File: src/rtl/dbus_ctrl.sv
// Data-bus controller bridging the MM-stage load/store port to a split
// address/data handshake bus, one outstanding transaction at a time.
module dbus_ctrl (
    input  logic        clk,
    input  logic        resetn,
    input  logic        dbus_en,
    input  logic [3:0]  dbus_we,
    input  logic [31:0] dbus_addr,
    input  logic [31:0] dbus_data,
    input  logic        except,
    input  logic        flush,
    output logic        stall,
    output logic        data_req,
    output logic        data_wr,
    output logic [1:0]  data_size,
    output logic [31:0] data_addr,
    output logic [31:0] data_wdata,
    input  logic        data_addr_ok,
    input  logic        data_data_ok,
    input  logic [31:0] data_rdata,
    output logic [31:0] rdata,
    output logic        rdata_valid
);

    typedef enum logic [1:0] {
        IDLE = 2'd0,
        REQ  = 2'd1,
        WAIT = 2'd2,
        DONE = 2'd3
    } state_t;

    state_t      state, state_nxt;
    logic        wr_q;
    logic [1:0]  size_q;
    logic [31:0] addr_q;
    logic [31:0] wdata_q;
    logic [31:0] rdata_q;
    logic        discard_q, discard_nxt;

    logic        accept;
    logic        discarding;
    logic        complete;
    logic        capture;
    logic [1:0]  size_dec;

    always_comb begin
        case (dbus_we)
            4'b0001, 4'b0010, 4'b0100, 4'b1000: size_dec = 2'd0;
            4'b0011, 4'b1100:                   size_dec = 2'd1;
            default:                            size_dec = 2'd2;
        endcase
    end

    // A flush landing in the completion cycle itself also discards the result.
    always_comb begin
        accept      = (state == IDLE) & dbus_en & ~except & ~flush;
        discarding  = discard_q | flush;
        complete    = ((state == REQ) & data_addr_ok & data_data_ok) |
                      ((state == WAIT) & data_data_ok);
        capture     = complete & ~discarding & ~wr_q;
        state_nxt   = state;
        discard_nxt = discard_q;
        case (state)
            IDLE: begin
                if (accept) state_nxt = REQ;
            end
            REQ: begin
                if (flush) discard_nxt = 1'b1;
                if (data_addr_ok) begin
                    if (data_data_ok) state_nxt = discarding ? IDLE : DONE;
                    else              state_nxt = WAIT;
                end
            end
            WAIT: begin
                if (flush) discard_nxt = 1'b1;
                if (data_data_ok) state_nxt = discarding ? IDLE : DONE;
            end
            DONE: begin
                state_nxt = IDLE;
            end
            default: begin
                state_nxt = IDLE;
            end
        endcase
        if (complete) discard_nxt = 1'b0;
    end

    always_ff @(posedge clk or negedge resetn) begin
        if (!resetn) begin
            state     <= IDLE;
            wr_q      <= 1'b0;
            size_q    <= '0;
            addr_q    <= '0;
            wdata_q   <= '0;
            rdata_q   <= '0;
            discard_q <= 1'b0;
        end else begin
            state     <= state_nxt;
            discard_q <= discard_nxt;
            if (accept) begin
                wr_q    <= |dbus_we;
                size_q  <= size_dec;
                addr_q  <= (|dbus_we) ? dbus_addr : {dbus_addr[31:2], 2'b00};
                wdata_q <= dbus_data;
            end
            if (capture) rdata_q <= data_rdata;
        end
    end

    assign data_req    = (state == REQ);
    assign data_wr     = wr_q;
    assign data_size   = size_q;
    assign data_addr   = addr_q;
    assign data_wdata  = wdata_q;
    assign rdata       = rdata_q;
    assign rdata_valid = (state == DONE) & ~wr_q & ~flush;
    assign stall       = accept | (state == REQ) | (state == WAIT);

endmodule
File: config.mk
export PLATFORM = asap7
export DESIGN_NAME = dbus_ctrl
export DESIGN_NICKNAME = d
export VERILOG_FILES = /design/src/rtl/dbus_ctrl.sv
export SDC_FILE = /design/constraint.sdc
export NUM_CORES = 1
export LEC_CHECK = 0
export BUFFER_PORTS_ARGS = -buffer_cell BUFx3_ASAP7_75t_R
export CORE_MARGIN = 1.5
export CORE_UTILIZATION = 55
export CORNER = TC
export DETAILED_ROUTE_END_ITERATION = 10
export GPL_TIMING_DRIVEN = 0
export PLACE_DENSITY_LB_ADDON = 0.15
export SLEW_MARGIN = 20
export SYNTH_ARGS = -nofsm -noshare
export SYNTH_HDL_FRONTEND = slang
export SYNTH_SLANG_ARGS = --single-unit
export TNS_END_PERCENT = 20
File: constraint.sdc
# times in ps, capacitances in fF
create_clock -name clk -period 810 [get_ports clk]
set_clock_uncertainty 15 [all_clocks]
set_input_delay 81 -clock clk [delete_from_list [all_inputs] [get_ports clk]]
set_output_delay 81 -clock clk [all_outputs]
set_load 1 [all_outputs]
==> results.tsv, run 1 <==
metric	value	unit
status	completed	
Rows	41	
Setup Buffers After CTS	0	
leak pwr	0.0737	uW
crit path time final	339	ps
post-layout util	78.9	%
PD cells	6770	mW/mm^2
number of global-route vias before repair	5257	
CP Class	reg -> out	
worst r2r src	state[1]	
crit end category	output port	
final net count	894	
Critical Path Sink	rdata_valid	
TritonCTS clock tree	built	
top-count cell post-synth	INVx1	
R2R cell count	6	
fmax	2.95	GHz
final WL	1690	microns
CP top delay family	flip-flops	
Synth Register Bits	102	
Synth top cells by count	INVx1, DFFASRHQNx1, AND2x2	
critical path peak fanout	6	
reg-to-reg setup timing slack	508	ps
CTS buffer count	9	
CP startpoint	state[1]	
Residual DRC	0	
hold-fix buffers at CTS	0	
Ports	209	
Worst-path clk slew	29	ps
adder and majority gate portion of the synthesized area	0	%
share of the synthesized area in the top cell type	54.1	%
Worst path depth	4	
sequential cell area fraction in the yosys report	54.1	%
yosys warns	1	
largest family of logic cells by synthesized area	compound AO/OA/AOI/OAI gates	
vias per cell	6.12	
dpl hpwl	1350	microns
Final Power	671	uW
n_diodes	0	
initial drt markers	139	
core area	126	sq um
dominant cells by area after synthesis	DFFASRHQNx1, AO211x2, AND2x2	
XOR/XNOR share of the synthesized area	0.449	%
Hold Crit Class	in -> async	
# Max-Cap Violations	0	
WL per Instance	1.93	microns
initial core utilization	56.9	%
Final Non-Filler Cells	874	
CTS H-tree depth	3	
Final Hold Fails	0	
total negative slack	0	ps
routed vias	5351	
Die X	14.4	microns
Syn Area/Cell	0.154	sq um
post-synthesis compound-gate area fraction	24.9	%
maximum root-to-sink buffer count	2	
# resized after CTS	0	
worst reg2reg path endpoint	rdata[17]	
Required @ worst endpoint	714	ps
simple-gate share of the synthesized area	10.4	%
ys async rst share	100	%
area leader, netlist	DFFASRHQNx1	
main flop type after synthesis	DFFASRHQNx1	
crit path buf inv count	2	
# clock sinks	102	
CTS root buf	BUFx4	
count of cell types in the netlist	24	
die area	207	sq um
GR Overflow Total	0	
Clock Latency Late Sink	66	ps
first-pass GRT wire length	2640	microns
unrepaired setup endpoints after global routing	false	
setup violators final	0	
largest net degree at the start of global routing	103	
worst relative slew slack	73.1	%
crit-path cells	OR2x2 > OR3x1 > INVx1 > BUFx3	
final worst path period share	41.9	%
startpoint types	register	
layout cell share with drive strength beyond 1	51.3	%
Routed Antenna Nets	0	
Max VDD drop	2.95	mV
first drt pass iteration count	3	
GP Congestion	0.556	
slowest CP cell	DFFASRHQNx1	
Mapped Area	71.5	sq um
Area Growth Syn to Fin	38.6	%
max-slew violation count	0	
# port buffers	208	
post-synthesis cell count	465	
gr usage total	9.92	%
Worst Tran Pin Value	86.2	ps
Die Span Y	14.4	microns
max incr delay on CP	86	ps
worst endpoint data arrival time	243	ps
Placed Cells	856	
-- cell type report --
| type | instances | area, sq um |
|---|---|---|
| multi-input cells | 226 | 25.5 |
| clock buffers | 14 | 1.62 |
| repair buffers | 210 | 19.0 |
| flip-flops and latches | 102 | 38.7 |
| plain buffers | 29 | 2.52 |
| clock inverters | 2 | 0.160 |
| well taps | 82 | 2.39 |
| inverters | 107 | 4.69 |
| tie cells | 102 | 4.46 |
| fillers | 611 | 26.5 |
-- power breakdown --
| group | internal [uW] | switching [uW] |
|---|---|---|
| clock network | 37.0 | 47.4 |
| logic | 198 | 138 |
| registers | 230 | 19.9 |
| total | 465 | 205 |
-- stage by stage --
step                hold WS (ps)  setup WS [ps]  cell area, sq um
finish                      6.53            471              99.0
global route                2.89            460              99.0
CTS                         11.8            469              98.3
detailed placement          57.7            499              96.5
global placement            55.9            503              96.5
floorplan                   44.8            531              75.9
-- flip-flops by register name, indices dropped and copies added, names as in the netlist --
signal and count:
data_wr 1, discard_q 1, data_wdata 32, data_size 2, state 2, data_addr 32, rdata 32
-- cell usage in the layout, fill, tap and decap left out, drive strengths merged --
| cell | Yosys | layout |
|---|---|---|
| DFFASRHQN | 102 | 102 |
| BUF | 29 | 253 |
| NOR2 | 4 | 4 |
| XOR2 | 2 | 2 |
| OA21 | 38 | 38 |
| AO21 | 68 | 68 |
| TIEHI | 1 | 102 |
| OR3 | 4 | 4 |
| OR2 | 1 | 1 |
| NAND2 | 4 | 4 |
| AND2 | 63 | 63 |
| OA211 | 1 | 1 |
| AND3 | 5 | 5 |
| AO211 | 32 | 32 |
| OR4 | 2 | 2 |
| INV | 107 | 109 |
| AOI21 | 2 | 2 |
-- kinds of logic (layout without fill, tap and decap cells) --
kind of cell	count (synthesis)	count (layout)
xor gates and xnor gates	2	2
buffers and inverters	136	362
other	1	102
DFF	102	102
and+or+nand+nor	83	83
AOI/OAI and AO/OA	141	141
-- layer usage --
metal	GRT usage [%]	routed length, microns	up-vias	share of wire (%)
M7	0	0	-	0
M3	18.6	764	478	45
M6	0	0	0	0
M5	6.28	153	2	9.1
M2	19.6	551	2741	33
M4	4.96	221	140	13
M1	-	-	1990	-
-- how the worst min path moves through the flow --
stage	startpoint	end	slack (ps)	depth (start not counted)
2_1_floorplan	resetn	data_addr[0]	45	0
3_3_place_gp	data_size[1]	data_size[1]	56	2
3_5_place_dp	data_size[1]	data_size[1]	58	2
4_1_cts	dbus_addr[12]	data_addr[12]	12	2
5_1_grt	resetn	rdata[19]	3	1
6_report	resetn	rdata[19]	7	1
Power figures use the tool's default switching activity.
==> run 2, diff against run 1 <==
--- a/config.mk
+++ b/config.mk
@@ -5,9 +5,10 @@
 export SDC_FILE = /design/constraint.sdc
 export NUM_CORES = 1
 export LEC_CHECK = 0
+export ABC_AREA = 1
 export BUFFER_PORTS_ARGS = -buffer_cell BUFx3_ASAP7_75t_R
 export CORE_MARGIN = 1.5
-export CORE_UTILIZATION = 55
+export CORE_UTILIZATION = 47
 export CORNER = TC
 export DETAILED_ROUTE_END_ITERATION = 10
 export GPL_TIMING_DRIVEN = 0
==> constraint.sdc (replaced) <==
# times in ps, capacitances in fF
create_clock -name clk -period 300 [get_ports clk]
set_clock_uncertainty 15 [all_clocks]
set_input_delay 30 -clock clk [delete_from_list [all_inputs] [get_ports clk]]
set_output_delay 30 -clock clk [all_outputs]
set_load 1 [all_outputs]
==> run 2 against run 1 <==
  * Via count grew 31%
  * Largest cell class is now buffers
  * First-iteration DRC count shrank 20%
  * Synthesized cell count grew 22%
  * Critical endpoint is now stall
  * Die area grew 24%
  * Register-to-register slack lost 490 ps
==> results.tsv, run 2 <==
metric	value	unit	change
number of global-route vias before repair	6660		+27%
initial drt markers	111		-20%
final WL	2130	microns	+26%
Final Power	2130	uW	+220%
dominant cells by area after synthesis	DFFASRHQNx1, OAI21x1, NAND2x1		
first drt pass iteration count	4		+1
slowest CP cell	DFFASRHQNx1		
PD cells	16600	mW/mm^2	+140%
first-pass GRT wire length	3220	microns	+22%
# resized after CTS	0		unchanged
Routed Antenna Nets	0		unchanged
worst endpoint data arrival time	239	ps	-4 ps
Clock Latency Late Sink	66	ps	about the same
Rows	47		+15%
GR Overflow Total	0		unchanged
post-synthesis cell count	568		+22%
Final Hold Fails	0		unchanged
Die Span Y	16.1	microns	+12%
largest family of logic cells by synthesized area	simple AND/OR/NAND/NOR gates		
Worst-path clk slew	29	ps	about the same
worst reg2reg path endpoint	rdata[21]		
adder and majority gate portion of the synthesized area	0	%	unchanged
yosys warns	1		unchanged
main flop type after synthesis	DFFASRHQNx1		
status	completed		
unrepaired setup endpoints after global routing	false		
worst r2r src	state[0]		
CTS buffer count	9		unchanged
count of cell types in the netlist	27		+13%
startpoint types	register		
n_diodes	0		unchanged
max-slew violation count	0		unchanged
initial core utilization	48.5	%	-8.4 points
Max VDD drop	6.11	mV	+110%
die area	258	sq um	+24%
Synth Register Bits	102		unchanged
Die X	16.1	microns	+12%
top-count cell post-synth	INVx1		
Residual DRC	0		unchanged
worst hold path cell count	5		
Ports	209		unchanged
area leader, netlist	DFFASRHQNx1		
Worst path depth	4		unchanged
CTS H-tree depth	3		unchanged
critical path peak fanout	9		+3
TritonCTS clock tree	built		
Syn Area/Cell	0.141	sq um	-8.2%
R2R cell count	7		+1
core area	165	sq um	+32%
leak pwr	0.0964	uW	+31%
crit end category	output port		
final worst path period share	94.6	%	
crit path buf inv count	2		unchanged
WL per Instance	1.68	microns	-13%
commonest non-fill, non-tap cells in the layout	BUFx2, BUFx3, INVx1, OAI21x1		
Hold Crit Class	in -> reg		
reg-to-reg setup timing slack	19	ps	-489 ps
# port buffers	207		-0.48%
GP Congestion	0.558		+0.31%
crit-path cells	BUFx6f > XNOR2x1 > NAND2x1 > BUFx3		
largest net degree at the start of global routing	103		unchanged
CTS root buf	BUFx4		
Mapped Area	80.1	sq um	+12%
post-synthesis compound-gate area fraction	16.0	%	-8.8 points
simple-gate share of the synthesized area	21.5	%	+11 points
CP Class	reg -> out		
crit path time final	284	ps	
sequential cell area fraction in the yosys report	48.3	%	-5.9 points
ys async rst share	100	%	unchanged
Synth top cells by count	INVx1, OAI21x1, DFFASRHQNx1		
most common cell after layout, fill and taps aside	BUFx2		
XOR/XNOR share of the synthesized area	0.619	%	+0.17 points
total negative slack	0	ps	unchanged
final net count	1278		+43%
vias per cell	5.53		-9.7%
worst relative slew slack	59.7	%	-13 points
Area Growth Syn to Fin	60.3	%	
gr usage total	9.58	%	-0.34 points
CP top delay family	flip-flops		
WHS Endpoint	rdata[18]		
maximum root-to-sink buffer count	2		unchanged
Worst Tran Pin Value	129	ps	+42.9 ps
HP Start	data_rdata[18]		
Required @ worst endpoint	255	ps	-459 ps
dpl hpwl	1440	microns	+6.4%
# Max-Cap Violations	0		unchanged
share of the synthesized area in the top cell type	48.3	%	-5.9 points
fmax	3.52	GHz	
layout cell share with drive strength beyond 1	48.3	%	-3.0 points
max incr delay on CP	64	ps	-22 ps
routed vias	7007		+31%
# clock sinks	102		unchanged
setup violators final	0		unchanged
-- run 2: power breakdown --
group | switching, uW | internal, uW
Combinational | 647 | 566
Sequential | 56.5 | 635
Clock | 126 | 99.9
Total | 830 | 1300
-- run 2: worst min-delay path: stages --
cell and delay, ps:
BUFx2 15, BUFx3 16, BUFx2 18, NAND3x1 13
NAND2x1 8
-- run 2: cells by family (layout without fill, tap and decap cells) --
family / Yosys count / count (layout)
flip-flops: 102 / 102
buffers and inverters: 200 / 705
AO/OA/AOI/OAI: 110 / 110
XOR/XNOR: 3 / 3
other: 1 / 102
AND/OR/NAND/NOR: 152 / 152
-- run 2: per-stage QoR --
| step | cells | setup WS [ps] | instance area, sq um | hold slack, ps | util (%) |
|---|---|---|---|---|---|
| after floorplan | 669 | 59.8 | 84.5 | -6.16 | - |
| after global placement | 970 | 40.0 | 105 | 35.5 | 63.8 |
| after detailed placement | 970 | 39.7 | 105 | 36.0 | 63.8 |
| after CTS | 1183 | 17.6 | 122 | -34.9 | 73.7 |
| after global routing | 1268 | 6.09 | 128 | -0.247 | 77.8 |
| final | 1268 | 16.1 | 128 | 1.30 | 77.8 |
-- run 2: worst max-delay path by stage --
stage / start / end / slack (ps)
6_report: state[0] / stall / 16
4_1_cts: state[0] / stall / 18
5_1_grt: state[0] / stall / 6
3_3_place_gp: state[0] / stall / 40
2_1_floorplan: state[0] / rdata[19] / 60
3_5_place_dp: state[0] / stall / 40
-- run 2: cell type report --
cell class | count | area [sq um]
Multi-Input combinational cell | 265 | 30.6
Fill cell | 753 | 36.7
Tap cell | 94 | 2.74
Sequential cell | 102 | 38.7
Clock buffer | 14 | 1.65
Timing Repair Buffer | 492 | 39.6
Tie cell | 102 | 4.46
Inverter | 171 | 7.54
Buffer | 28 | 3.21
-- run 2: metal layers --
| metal | track usage [%] | vias up | routed length [microns] |
|---|---|---|---|
| M3 | 19.8 | 453 | 1070 |
| M1 | - | 2754 | - |
| M7 | 0 | - | 0 |
| M4 | 4.70 | 130 | 251 |
| M5 | 4.27 | 0 | 137 |
| M2 | 18.2 | 3670 | 665 |
| M6 | 0 | 0 | 0 |
-- run 2: repair_timing --
item / CTS / global route
hold buffers: 198 / 83
setup endpoints to repair: 1 / 0
setup buffers: 2 / 0
endpoints found under the hold margin: 103 / 62
==> run 3, diff against run 2 <==
--- a/config.mk
+++ b/config.mk
@@ -8,11 +8,12 @@
 export ABC_AREA = 1
 export BUFFER_PORTS_ARGS = -buffer_cell BUFx3_ASAP7_75t_R
 export CORE_MARGIN = 1.5
-export CORE_UTILIZATION = 47
+export CORE_UTILIZATION = 52
 export CORNER = TC
 export DETAILED_ROUTE_END_ITERATION = 10
 export GPL_TIMING_DRIVEN = 0
 export PLACE_DENSITY_LB_ADDON = 0.15
+export SETUP_SLACK_MARGIN = 50.0
 export SLEW_MARGIN = 20
 export SYNTH_ARGS = -nofsm -noshare
 export SYNTH_HDL_FRONTEND = slang
==> constraint.sdc (replaced) <==
# times in ps, capacitances in fF
create_clock -name clk -period 315 [get_ports clk]
set_clock_uncertainty 15 [all_clocks]
set_input_delay 31.5 -clock clk [delete_from_list [all_inputs] [get_ports clk]]
set_output_delay 31.5 -clock clk [all_outputs]
set_load 1 [all_outputs]
==> run 3 against run 2 <==
  * Count of clock-buffer cells in the layout stayed put
  * Routed wire length is 7.9% higher
  * Register-to-register slack better by 19 ps
  * Hold slack better by 1.3 ps
  * Utilization is 8.4 points higher
  * Combinational power hardly changed
  * Flip-flop and latch count unchanged
  * Final cell count increased by 0.63%
  * Via count up 4.6%
  * Critical endpoint unchanged
  * Highest routed layer unchanged
==> results.tsv, run 3 (same netlist as run 2, synthesis figures left out) <==
metric	value	unit	change
sequential share of power	31.6	%	-0.8 points
worst hold path cell count	5		unchanged
WL per Instance	1.80	microns	+7.2%
Max VDD drop	5.86	mV	-4.1%
crit path time final	281	ps	
commonest non-fill, non-tap cells in the layout	BUFx2, BUFx3, INVx1, OAI21x1		
crit end category	output port		
# clock sinks	102		unchanged
die area	238	sq um	-7.9%
Area Growth Syn to Fin	61.6	%	
total negative slack	0	ps	unchanged
max-slew violation count	0		unchanged
CP Class	reg -> out		
n_diodes	0		unchanged
fmax	3.56	GHz	
GP Congestion	0.546		-2.1%
Hold Crit Class	in -> reg		
largest net degree at the start of global routing	103		unchanged
worst relative slew slack	52.3	%	-7.4 points
GR Overflow Total	0		unchanged
initial core utilization	53.3	%	+4.8 points
number of global-route vias before repair	6745		+1.3%
unrepaired setup endpoints after global routing	true		
Worst-path clk slew	28	ps	about the same
Residual DRC	0		unchanged
# Max-Cap Violations	0		unchanged
PD cells	16100	mW/mm^2	-2.7%
CTS root buf	BUFx4		
vias per cell	5.74		+3.9%
Rows	45		-4.3%
Comb pwr share	57.9	%	+1.0 points
Die X	15.4	microns	-4.0%
Pint	1270	uW	-2.5%
Die Span Y	15.4	microns	-4.0%
fill count	547		-27%
final worst path period share	89.2	%	
first drt pass iteration count	4		unchanged
most common cell after layout, fill and taps aside	BUFx2		
Clock Latency Late Sink	66	ps	about the same
Routed Antenna Nets	0		unchanged
CTS H-tree depth	3		unchanged
status	completed		
clock share of power	10.5	%	about the same
initial drt markers	176		+59%
Required @ worst endpoint	269	ps	+14 ps
Final Power	2090	uW	-1.9%
Sw Share	39.3	%	+0.38 points
CTS buffer count	9		unchanged
first-pass GRT wire length	3290	microns	+2.3%
Hold WS	2.61	ps	+1.32 ps
worst endpoint data arrival time	235	ps	-4 ps
dpl hpwl	1390	microns	-3.4%
# port buffers	207		unchanged
gr usage total	10.6	%	+0.98 points
Worst Tran Pin Value	153	ps	+23.7 ps
routed vias	7327		+4.6%
maximum root-to-sink buffer count	2		unchanged
critical path peak fanout	4		-5
final net count	1288		+0.78%
Final Hold Fails	0		unchanged
Ports	209		unchanged
setup violators final	0		unchanged
startpoint types	register		
R2R cell count	7		unchanged
Net Switching	822	uW	-0.96%
final WL	2290	microns	+7.9%
leak pwr	0.0977	uW	+1.4%
layout cell share with drive strength beyond 1	48.9	%	+0.61 points
TritonCTS clock tree	built		
core area	150	sq um	-9.0%
-- run 3: area by class of cell --
type	count	area, sq um	share of cell area (%)
tie	102	4.46	3.45
timing repair buffer	501	40.3	31.1
clock inverter	2	0.175	0.135
clock buffer	14	1.59	1.23
inverter	171	7.54	5.82
tap	90	2.62	2.03
buffer	29	3.47	2.68
multi-input combinational	265	30.7	23.7
sequential	102	38.7	29.9
-- run 3: layer usage --
layer / vias to the layer above / track usage, % / routed length (microns)
M7: - / 0 / 0
M6: 0 / 0 / 0
M5: 0 / 4.37 / 125
M4: 135 / 4.95 / 272
M3: 540 / 22.6 / 1220
M2: 3875 / 19.5 / 674
M1: 2777 / - / -
-- run 3: power by group through the flow --
| stage | combinational, uW | clock [uW] | sequential, uW |
|---|---|---|---|
| after global routing | 1260 | 231 | 667 |
| final | 1210 | 219 | 661 |
| after detailed placement | 1080 | 0 | 671 |
| after CTS | 1140 | 220 | 659 |
| after global placement | 1070 | 0 | 670 |
| after floorplan | 706 | 0 | 664 |
-- run 3: critical path: stages (launching register included) --
cell and delay [ps]:
DFFASRHQNx1 64, BUFx6f 24, AND2x4 21, NAND2x2 12
BUFx6f 20, NAND2x2 7, BUFx3 20
-- run 3: worst paths after layout --
check	from	to	slack, ps
max	state[1]	stall	34
min	dbus_we[2]	data_size[0]	3
max reg2reg	state[0]	rdata[19]	39
min reg2reg	rdata[18]	rdata[18]	51
max in group asynchronous	resetn	data_addr[10]	195
min in group asynchronous	resetn	rdata[20]	17
-- run 3: stage by stage --
step,util [%],instance area (sq um),setup slack (ps),instances
after global routing,86.2,130,24.0,1276
after global placement,70.1,105,54.0,966
after floorplan,-,84.5,74.8,669
after CTS,81.2,122,31.7,1185
final,86.2,130,33.9,1276
after detailed placement,70.1,105,53.4,966
-- run 3: repair_timing --
item / 4_1_cts / 5_1_grt
hold endpoints to repair: 103 / 72
setup buffers: 5 / 6
setup endpoints to repair: 2 / 53
gates cloned: 0 / 2
pin swaps: 2 / 4
hold buffers: 198 / 81
gates resized for setup: 3 / 9
